File: config.mk
export PLATFORM = asap7
export DESIGN_NAME = char_serial_tx
export DESIGN_NICKNAME = d
export VERILOG_FILES = /design/src/rtl/char_serial_tx.sv
export SDC_FILE = /design/constraint.sdc
export NUM_CORES = 1
export LEC_CHECK = 0
export ABC_AREA = 1
export BUFFER_PORTS_ARGS = -buffer_cell BUFx3_ASAP7_75t_R
export CAP_MARGIN = 20
export CORE_UTILIZATION = 51
export CORNER = WC
export CTS_CLUSTER_DIAMETER = 5
export DETAILED_ROUTE_END_ITERATION = 16
export PLACE_DENSITY = 0.71
export RECOVER_POWER = 50
export SYNTH_ARGS = -nofsm -noshare
export SYNTH_HDL_FRONTEND = slang
export SYNTH_SLANG_ARGS = --single-unit
File: constraint.sdc
# times in ps, capacitances in fF
create_clock -name clk -period 890 [get_ports clk]
set_input_delay 178 -clock clk [delete_from_list [all_inputs] [get_ports clk]]
set_output_delay 178 -clock clk [all_outputs]
set_load 10 [all_outputs]
File: src/rtl/char_serial_tx.sv
// rtl/char_serial_tx.sv - framed LSB-first serial character transmitter with pollable handshake
module char_serial_tx #(
    parameter int CLKS_PER_BIT = 5208,
    parameter bit PARITY_EN    = 1'b1
) (
    input  logic       clk,
    input  logic       reset_n,
    input  logic [7:0] tx_data,
    input  logic       tx_load,
    output logic       serial_out,
    output logic       tx_busy,
    output logic       tx_done,
    output logic [7:0] tx_count
);

    localparam int BW = (CLKS_PER_BIT > 2) ? $clog2(CLKS_PER_BIT) : 1;
    localparam logic [BW-1:0] BAUD_LAST = BW'(CLKS_PER_BIT - 1);

    typedef enum logic [2:0] {
        S_IDLE,
        S_START,
        S_DATA,
        S_PARITY,
        S_STOP
    } state_t;

    state_t          state, state_next;
    logic            load_q;
    logic [BW-1:0]   baud_cnt, baud_next;
    logic [2:0]      bit_cnt, bit_next;
    logic [7:0]      shift, shift_next;
    logic            parity, parity_next;
    logic            busy_next, done_next, line_next;
    logic [7:0]      count_next;
    logic            load_edge;
    logic            bit_end;

    assign load_edge = tx_load & ~load_q;
    assign bit_end   = (baud_cnt == BAUD_LAST);

    // State and output registers; the load history resets high so a held load is not an edge
    always_ff @(posedge clk or negedge reset_n) begin
        if (!reset_n) begin
            state      <= S_IDLE;
            load_q     <= 1'b1;
            baud_cnt   <= '0;
            bit_cnt    <= '0;
            shift      <= '0;
            parity     <= 1'b0;
            serial_out <= 1'b1;
            tx_busy    <= 1'b0;
            tx_done    <= 1'b0;
            tx_count   <= '0;
        end else begin
            state      <= state_next;
            load_q     <= tx_load;
            baud_cnt   <= baud_next;
            bit_cnt    <= bit_next;
            shift      <= shift_next;
            parity     <= parity_next;
            serial_out <= line_next;
            tx_busy    <= busy_next;
            tx_done    <= done_next;
            tx_count   <= count_next;
        end
    end

    // Next-state logic; the line level is derived from the next state so the pin is registered
    always_comb begin
        state_next  = state;
        baud_next   = baud_cnt;
        bit_next    = bit_cnt;
        shift_next  = shift;
        parity_next = parity;
        busy_next   = tx_busy;
        done_next   = tx_done;
        count_next  = tx_count;
        line_next   = 1'b1;

        unique case (state)
            S_IDLE: begin
                if (load_edge) begin
                    shift_next  = tx_data;
                    parity_next = ^tx_data;
                    done_next   = 1'b0;
                    busy_next   = 1'b1;
                    baud_next   = '0;
                    bit_next    = '0;
                    state_next  = S_START;
                end
            end
            S_START: begin
                if (bit_end) begin
                    baud_next  = '0;
                    bit_next   = '0;
                    state_next = S_DATA;
                end else begin
                    baud_next = baud_cnt + 1'b1;
                end
            end
            S_DATA: begin
                if (bit_end) begin
                    baud_next  = '0;
                    shift_next = {1'b0, shift[7:1]};
                    if (bit_cnt == 3'd7) begin
                        state_next = PARITY_EN ? S_PARITY : S_STOP;
                    end else begin
                        bit_next = bit_cnt + 3'd1;
                    end
                end else begin
                    baud_next = baud_cnt + 1'b1;
                end
            end
            S_PARITY: begin
                if (bit_end) begin
                    baud_next  = '0;
                    state_next = S_STOP;
                end else begin
                    baud_next = baud_cnt + 1'b1;
                end
            end
            S_STOP: begin
                if (bit_end) begin
                    baud_next  = '0;
                    state_next = S_IDLE;
                    busy_next  = 1'b0;
                    done_next  = 1'b1;
                    count_next = tx_count + 8'd1;
                end else begin
                    baud_next = baud_cnt + 1'b1;
                end
            end
            default: state_next = S_IDLE;
        endcase

        unique case (state_next)
            S_START:  line_next = 1'b0;
            S_DATA:   line_next = shift_next[0];
            S_PARITY: line_next = parity_next;
            default:  line_next = 1'b1;
        endcase
    end

endmodule

==> results of run 1 <==
==> cell families after synthesis <==
| kind of cell | Yosys count |
|---|---|
| AO/OA/AOI/OAI | 60 |
| XOR/XNOR | 13 |
| buffers and inverters | 44 |
| flip-flops | 40 |
| other | 1 |
| AND/OR/NAND/NOR | 111 |
==> critical path, stage by stage (launching register included) <==
cell,delay [ps]
DFFASRHQNx1,140
NAND2x1,63
NOR2x2,47
NAND2x2,44
INVx2,59
AO21x1,69
AO21x1,45
NOR2x1,16
==> per-stage QoR <==
stage | worst slack [ps] | hold WS [ps] | area [um^2] | power (uW)
final | 380.3 | 78.44 | 42.50 | 56.23
after global routing | 359.9 | 79.50 | 42.50 | 58.65
after CTS | 399.5 | 78.79 | 42.66 | 57.02
after detailed placement | 379.3 | 80.79 | 41.93 | 33.40
after global placement | 385.9 | 79.91 | 41.93 | 33.37
after floorplan | 436.7 | 77.69 | 38.37 | 31.40
==> cell usage in the layout (no fill, tap or decap), drive strengths merged, types with 3 or more instances in the layout <==
master | synthesis | final
NOR2 | 40 | 40
NAND3 | 4 | 4
AND3 | 11 | 11
XOR2 | 12 | 12
INV | 43 | 45
AO21 | 14 | 14
BUF | 1 | 27
NAND2 | 33 | 33
DFFASRHQN | 40 | 40
AND2 | 12 | 12
AND4 | 4 | 4
TIEHI | 1 | 40
OAI21 | 15 | 15
OA21 | 15 | 15
AOI21 | 12 | 12
NOR3 | 3 | 3
==> sequential cells by signal, summed over array words and instances (netlist names), 3 cells and up <==
name and flops:
baud_cnt 13, state 3, bit_cnt 3, shift 8, tx_count 8
==> final timing paths <==
path	from	endpoint	slack, ps	cells past startpoint
min in group asynchronous	reset_n	baud_cnt[12]	141	1
min reg2reg	shift[6]	shift[6]	78	1
min	shift[6]	shift[6]	78	1
max reg2reg	state[2]	baud_cnt[10]	380	7
max in group asynchronous	reset_n	load_q	627	1
max	state[2]	baud_cnt[10]	380	7
==> area by class of cell <==
class | count | area, um^2 | share of cell area (%)
clock buffers | 6 | 0.5686 | 1.338
clock inverters | 2 | 0.1604 | 0.3774
inverters | 43 | 1.997 | 4.700
multi-input cells | 184 | 19.25 | 45.28
flip-flops and latches | 40 | 15.16 | 35.68
well taps | 62 | 1.808 | 4.254
tie cells | 40 | 1.750 | 4.117
repair buffers | 21 | 1.808 | 4.254
==> where the power goes <==
group          internal, uW  switching, uW  leakage [uW]  total [uW]
combinational          2.21           2.78         0.389        5.38
sequential             27.0         0.0155        0.0895        27.1
clock                  9.11           14.7        0.0114        23.8
total                  38.3           17.5         0.490        56.2
==> routing by layer <==
metal | vias to the layer above | share of wire [%] | track usage (%)
M5 | 0 | 2.1 | 1.797
M2 | 1311 | 39 | 16.77
M1 | 949 | - | -
M3 | 107 | 50 | 14.49
M4 | 16 | 8.4 | 2.057
M6 | 0 | 0 | 0
M7 | - | 0 | 0
==> metrics.md, run 1 <==
| Metric | Value |
|---|---|
| Clk buf depth | 2 |
| Post-synth top area cell | DFFASRHQNx1 |
| Setup TNS | 0 ps |
| Row count | 31 |
| M2 Wirelength | roughly 240 um |
| VDD IR-drop max | roughly 470 uV |
| Status | finished clean |
| Wirelength per Cell | between 1.5 and 2 um |
| Compound-Gate Fraction of Synth Area | approximately 18% |
| Register area share after synthesis | between 40% and 50% |
| Simple-gate area share of the yosys netlist | just under 30% |
| Area growth syn-to-layout | 15.90% |
| Antenna diodes | 0 |
| Routed Antenna Nets | 0 |
| Count of input and output buffers | 21 |
| Largest net degree at the start of global routing | slightly above 40 |
| Post-synth top area share | 41.35% |
| Fin util | between 60% and 70% |
| # placed instances | between 300 and 400 |
| Post-synth ARST share | 100.0% |
| Worst min path class | reg2reg |
| Fraction of layout cells with a size suffix above 1 | about 25% |
| Num CTS Buffers | 5 |
| Via-to-Cell Ratio | approximately 6 |
| Slew margin rel. | approximately 14% |
| Starting Density | 52.01% |
| Drt total wl | 607 um |
| # IOs | 22 |
| Die ar. | between 100 and 150 um^2 |
| Post-Syn Instances | roughly 270 |
| M4 routed WL | just over 50 um |
| Final hold violations | 0 |
| CP Max Fanout | 14 |
| Ys Warns | 1 |
| First-pass iteration count of the detailed router | 5 |
| Fmax | 1962 MHz |
| CP Data Arrival Time | 569 ps |
| PwrDens | about 1300 nW/um^2 |
| Clock Sink Count | 40 |
| Core area | between 70 and 80 um^2 |
| Vias in the first global route | 2216 |
| Largest family of logic cells by synthesized area | simple AND/OR/NAND/NOR gates |
| Adder-cell share of the synthesized area | 0% |
| Initial DRC count | 69 |
| Setup Skew | ~8.7 ps |
| Static leakage | 0.4901 uW |
| DP HPWL | around 480 um |
| Total of max-cap violations | 0 |
| Ys flop type | DFFASRHQNx1 |
| Final period util | ~57% |
| Layout Nets | 346 |
| Worst slew pin tran | between 200 and 300 ps |
| H-tree Lvls | 2 |
| Die W | between 10 and 15 um |
| CP required | about 950 ps |
| First-pass GRT wire length | 1020 um |
| Total track usage | under 10% |
| Critical path endpoint category | flip-flop |
| Type of the worst setup path | reg2reg |
| Worst-Skew Late Latency | between 80 and 90 ps |
| Post-CTS sizing | 0 |
| Mapped Avg Cell Area | between 0.1 and 0.15 um^2 |
| Non-Filler Instances | between 300 and 400 |
| Final Max Slew Viols | 0 |
| Setup Viol. Count Final | 0 |
| Synth cell count leaders | 40 x DFFASRHQNx1, 37 x NOR2x1, 35 x INVx1 |
| Die Y | 10.48 um |
| Synth top area cells | DFFASRHQNx1 41%, NOR2x1 8.8%, NAND2x1 6.9% |
| Seq cells post-synth | 40 |
| RSZ-0062 raised after global routing | no |
| Fill cell count | about 400 |
| Count leader, synth | DFFASRHQNx1 |
| Routed wl M3 | approximately 300 um |
| Mapped cell area | ~37 um^2 |
| Cts hold-fix bufs | 0 |
| Setup Buffers After CTS | 0 |
| Cell variety after synth | 28 |
| Clock-pin slew on the worst setup and hold paths | approximately 60 ps |
| DR DRC count | 0 |
| Global route total overflow | 0 |
| GPL Wtd Cong | 0.5275 |
| DR vias | ~2400 |
| CTS tree | done |
| Crit start category | flip-flop |
| XOR/XNOR share of the synthesized area | approximately 5.7% |
| CTS Root Cell | BUFx2 |
| Fin crit period | between 500 and 600 ps |
No activity file was read; power rests on OpenSTA's default activity.
==> inputs of run 2 (changes only) <==
- clock period: 890 -> 503 ps (I/O delays scaled with it)
==> run 2 against run 1 <==
- wire length rose by 0.33%
- critical endpoint is now baud_cnt[8]
- clock skew rose by 0.89 ps
- sequential cell count did not move
- largest cell class unchanged
- global-route usage barely moved
- clock power rose by 110%
- critical path type unchanged
- non-clock buffer count rose by 8
- sequential share of layout area fell by 0.70 points
==> metrics.md, run 2 (synthesis results as in run 1) <==
| Metric | Value |
|---|---|
| Slew margin rel. | 12.33% (-2.1 points) |
| GPL Wtd Cong | 0.5385 (+2.1%) |
| Total of max-cap violations | 0 (unchanged) |
| Antenna diodes | 0 (unchanged) |
| Worst Slack Setup Final | 34.67 ps (-345.6 ps) |
| Routed Antenna Nets | 0 (unchanged) |
| Die ar. | 109.8 um^2 (unchanged) |
| Area growth syn-to-layout | 18.21% |
| DR vias | 2410 (+1.1%) |
| Hold depth | 2 (+1) |
| CP Max Fanout | 8 (-6) |
| Number of buffers and inverters on the critical path | 1 (unchanged) |
| Wirelength per Cell | 1.500 um (-1.6%) |
| H-tree Lvls | 2 (unchanged) |
| Clk buf depth | 2 (unchanged) |
| Clock Sink Count | 40 (unchanged) |
| Via-to-Cell Ratio | 5.936 (-0.86%) |
| Largest registers | baud_cnt x13, shift x8, tx_count x8 |
| RR Endpoint | baud_cnt[8] |
| Busiest grt layer | M2 |
| CTS Root Cell | BUFx2 |
| RSZ-0062 raised after global routing | no |
| Core area | 70.51 um^2 (unchanged) |
| DR DRC count | 0 (unchanged) |
| Grt M4 use | 2.131% (+0.073 points) |
| Count of input and output buffers | 21 (unchanged) |
| Worst min path class | in2reg |
| Largest net degree at the start of global routing | 41 (unchanged) |
| Crit start category | flip-flop |
| Die Y | 10.48 um (unchanged) |
| Most flops, register | baud_cnt |
| Status | finished clean |
| # placed instances | 397 (+1.8%) |
| Setup Skew | 9.583 ps (+0.8946 ps) |
| CP peak stage delay | 141 ps (about the same) |
| Static leakage | 0.5078 uW (+3.6%) |
| Row count | 31 (unchanged) |
| Setup Buffers After CTS | 0 (unchanged) |
| First-pass GRT wire length | 1027 um (+0.69%) |
| # IOs | 22 (unchanged) |
| VDD IR-drop max | 750.1 uV (+58%) |
| Placed Area | 42.44 um^2 (+1.2%) |
| PwrDens | 2488 nW/um^2 (+88%) |
| Worst Hold Path EP | load_q |
| DP HPWL | 480.7 um (+0.61%) |
| Family with the most delay on the worst path | simple AND/OR/NAND/NOR gates |
| Clock-pin slew on the worst setup and hold paths | 59 ps (-2 ps) |
| Dpl ws | 47.38 ps (-331.9 ps) |
| FF-to-FF path depth | 8 (+1) |
| Final hold violations | 0 (unchanged) |
| GRT M3 Usage | 14.15% (-0.34 points) |
| Num CTS Buffers | 5 (unchanged) |
| M2 Use GR | 16.94% (+0.17 points) |
| Commonest non-fill, non-tap cells in the layout | 40 x DFFASRHQNx1, 40 x TIEHIx1, 38 x NOR2x1 |
| CP Data Arrival Time | 522 ps (-47 ps) |
| Starting Density | 52.01% (unchanged) |
| Worst-Skew Late Latency | 82 ps (about the same) |
| Largest register FFs | 13 (unchanged) |
| Layout Nets | 354 (+2.3%) |
| Fin crit period | 468.3 ps (-41.38 ps) |
| Reg2Reg Launch Point | state[2] |
| Design area | 43.35 um^2 (+2.0%) |
| Initial DRC count | 53 (-23%) |
| CTS tree | done |
| Final Max Slew Viols | 0 (unchanged) |
| Setup Viol. Count Final | 0 (unchanged) |
| CP max-delay cell | DFFASRHQNx1 |
| Critical Path Most Common Cell | AOI21x1 |
| Vias in the first global route | 2286 (+3.2%) |
| Setup TNS | 0 ps (unchanged) |
| First-pass iteration count of the detailed router | 3 (-2) |
| Drt total wl | 609 um (+0.33%) |
| Die W | 10.48 um (unchanged) |
| R2R Setup Slk | 35 ps (-346 ps) |
| Hold_sp | tx_load |
| Final period util | 93.11% (+36 points) |
| Worst slew pin tran | 280.5 ps (+6.659 ps) |
| Critical path endpoint category | flip-flop |
| Cell Chain, Critical Path | NAND2x2 > NOR2x2 > AOI21x1 > INVx2 > NOR2x1 > NAND2x1 > AOI21x1 > AND2x2 |
| Global route total overflow | 0 (unchanged) |
| Type of the worst setup path | reg2reg |
| Total Power | 107.9 uW (+92%) |
| Fmax | 2135 MHz (+8.8%) |
| CP required | 556 ps (-393 ps) |
| Non-Filler Instances | 406 (+2.0%) |
| Fraction of layout cells with a size suffix above 1 | 27.03% (+2.3 points) |
| Total track usage | 7.197% (about the same) |
-- run 2: cell types whose count changed in the layout (fill, tap and decap cells not counted), moves of 2 or more --
cell | before | now
NAND2x1 | 31 | 29
BUFx2 | 7 | 17
BUFx3 | 19 | 17
NAND2x2 | 2 | 4
-- run 2: repair_timing --
| item | 4_1_cts | 5_1_grt |
|---|---|---|
| hold buffers | 0 | 1 |
| endpoints found under the hold margin | 0 | 1 |
| gates resized for setup | 0 | 0 |
-- run 2: final cells by class --
cell class	instances	area, um^2
clock buffers	8	0.9477
fillers	414	27.16
inverters	43	2.012
multi-input cells	184	19.30
flip-flops and latches	40	15.16
well taps	62	1.808
tie cells	40	1.750
repair buffers	29	2.362
-- run 2: how the worst max path moves through the flow --
stage / end / slack, ps / startpoint / cells past startpoint
final: baud_cnt[8] / 35 / state[2] / 8
after detailed placement: baud_cnt[2] / 47 / state[2] / 7
after global placement: baud_cnt[2] / 53 / state[2] / 7
after floorplan: tx_count[7] / 63 / tx_count[0] / 8
after CTS: baud_cnt[8] / 35 / state[2] / 8
after global routing: baud_cnt[8] / 15 / state[2] / 8
-- run 2: metal layers --
layer | wire (um) | share of wire, % | up-vias
M4 | 38 | 6.2 | 14
M1 | - | - | 965
M3 | 297 | 49 | 75
M6 | 0 | 0 | 0
M5 | 16 | 2.6 | 0
M2 | 257 | 42 | 1356
M7 | 0 | 0 | -
-- run 2: where the power goes --
group | total [uW] | internal, uW | switching (uW)
Sequential | 47.8 | 47.7 | 0.0300
Combinational | 9.35 | 3.98 | 4.97
Clock | 50.7 | 26.2 | 24.5
Total | 108 | 77.9 | 29.5
-- run 2: metrics by stage --
stage / hold WS (ps) / utilization [%]
2_1_floorplan: 57.76 / -
3_3_place_gp: 79.72 / 60.19
3_5_place_dp: 80.76 / 60.19
4_1_cts: 5.051 / 61.54
5_1_grt: 27.00 / 61.48
6_report: 37.19 / 61.48
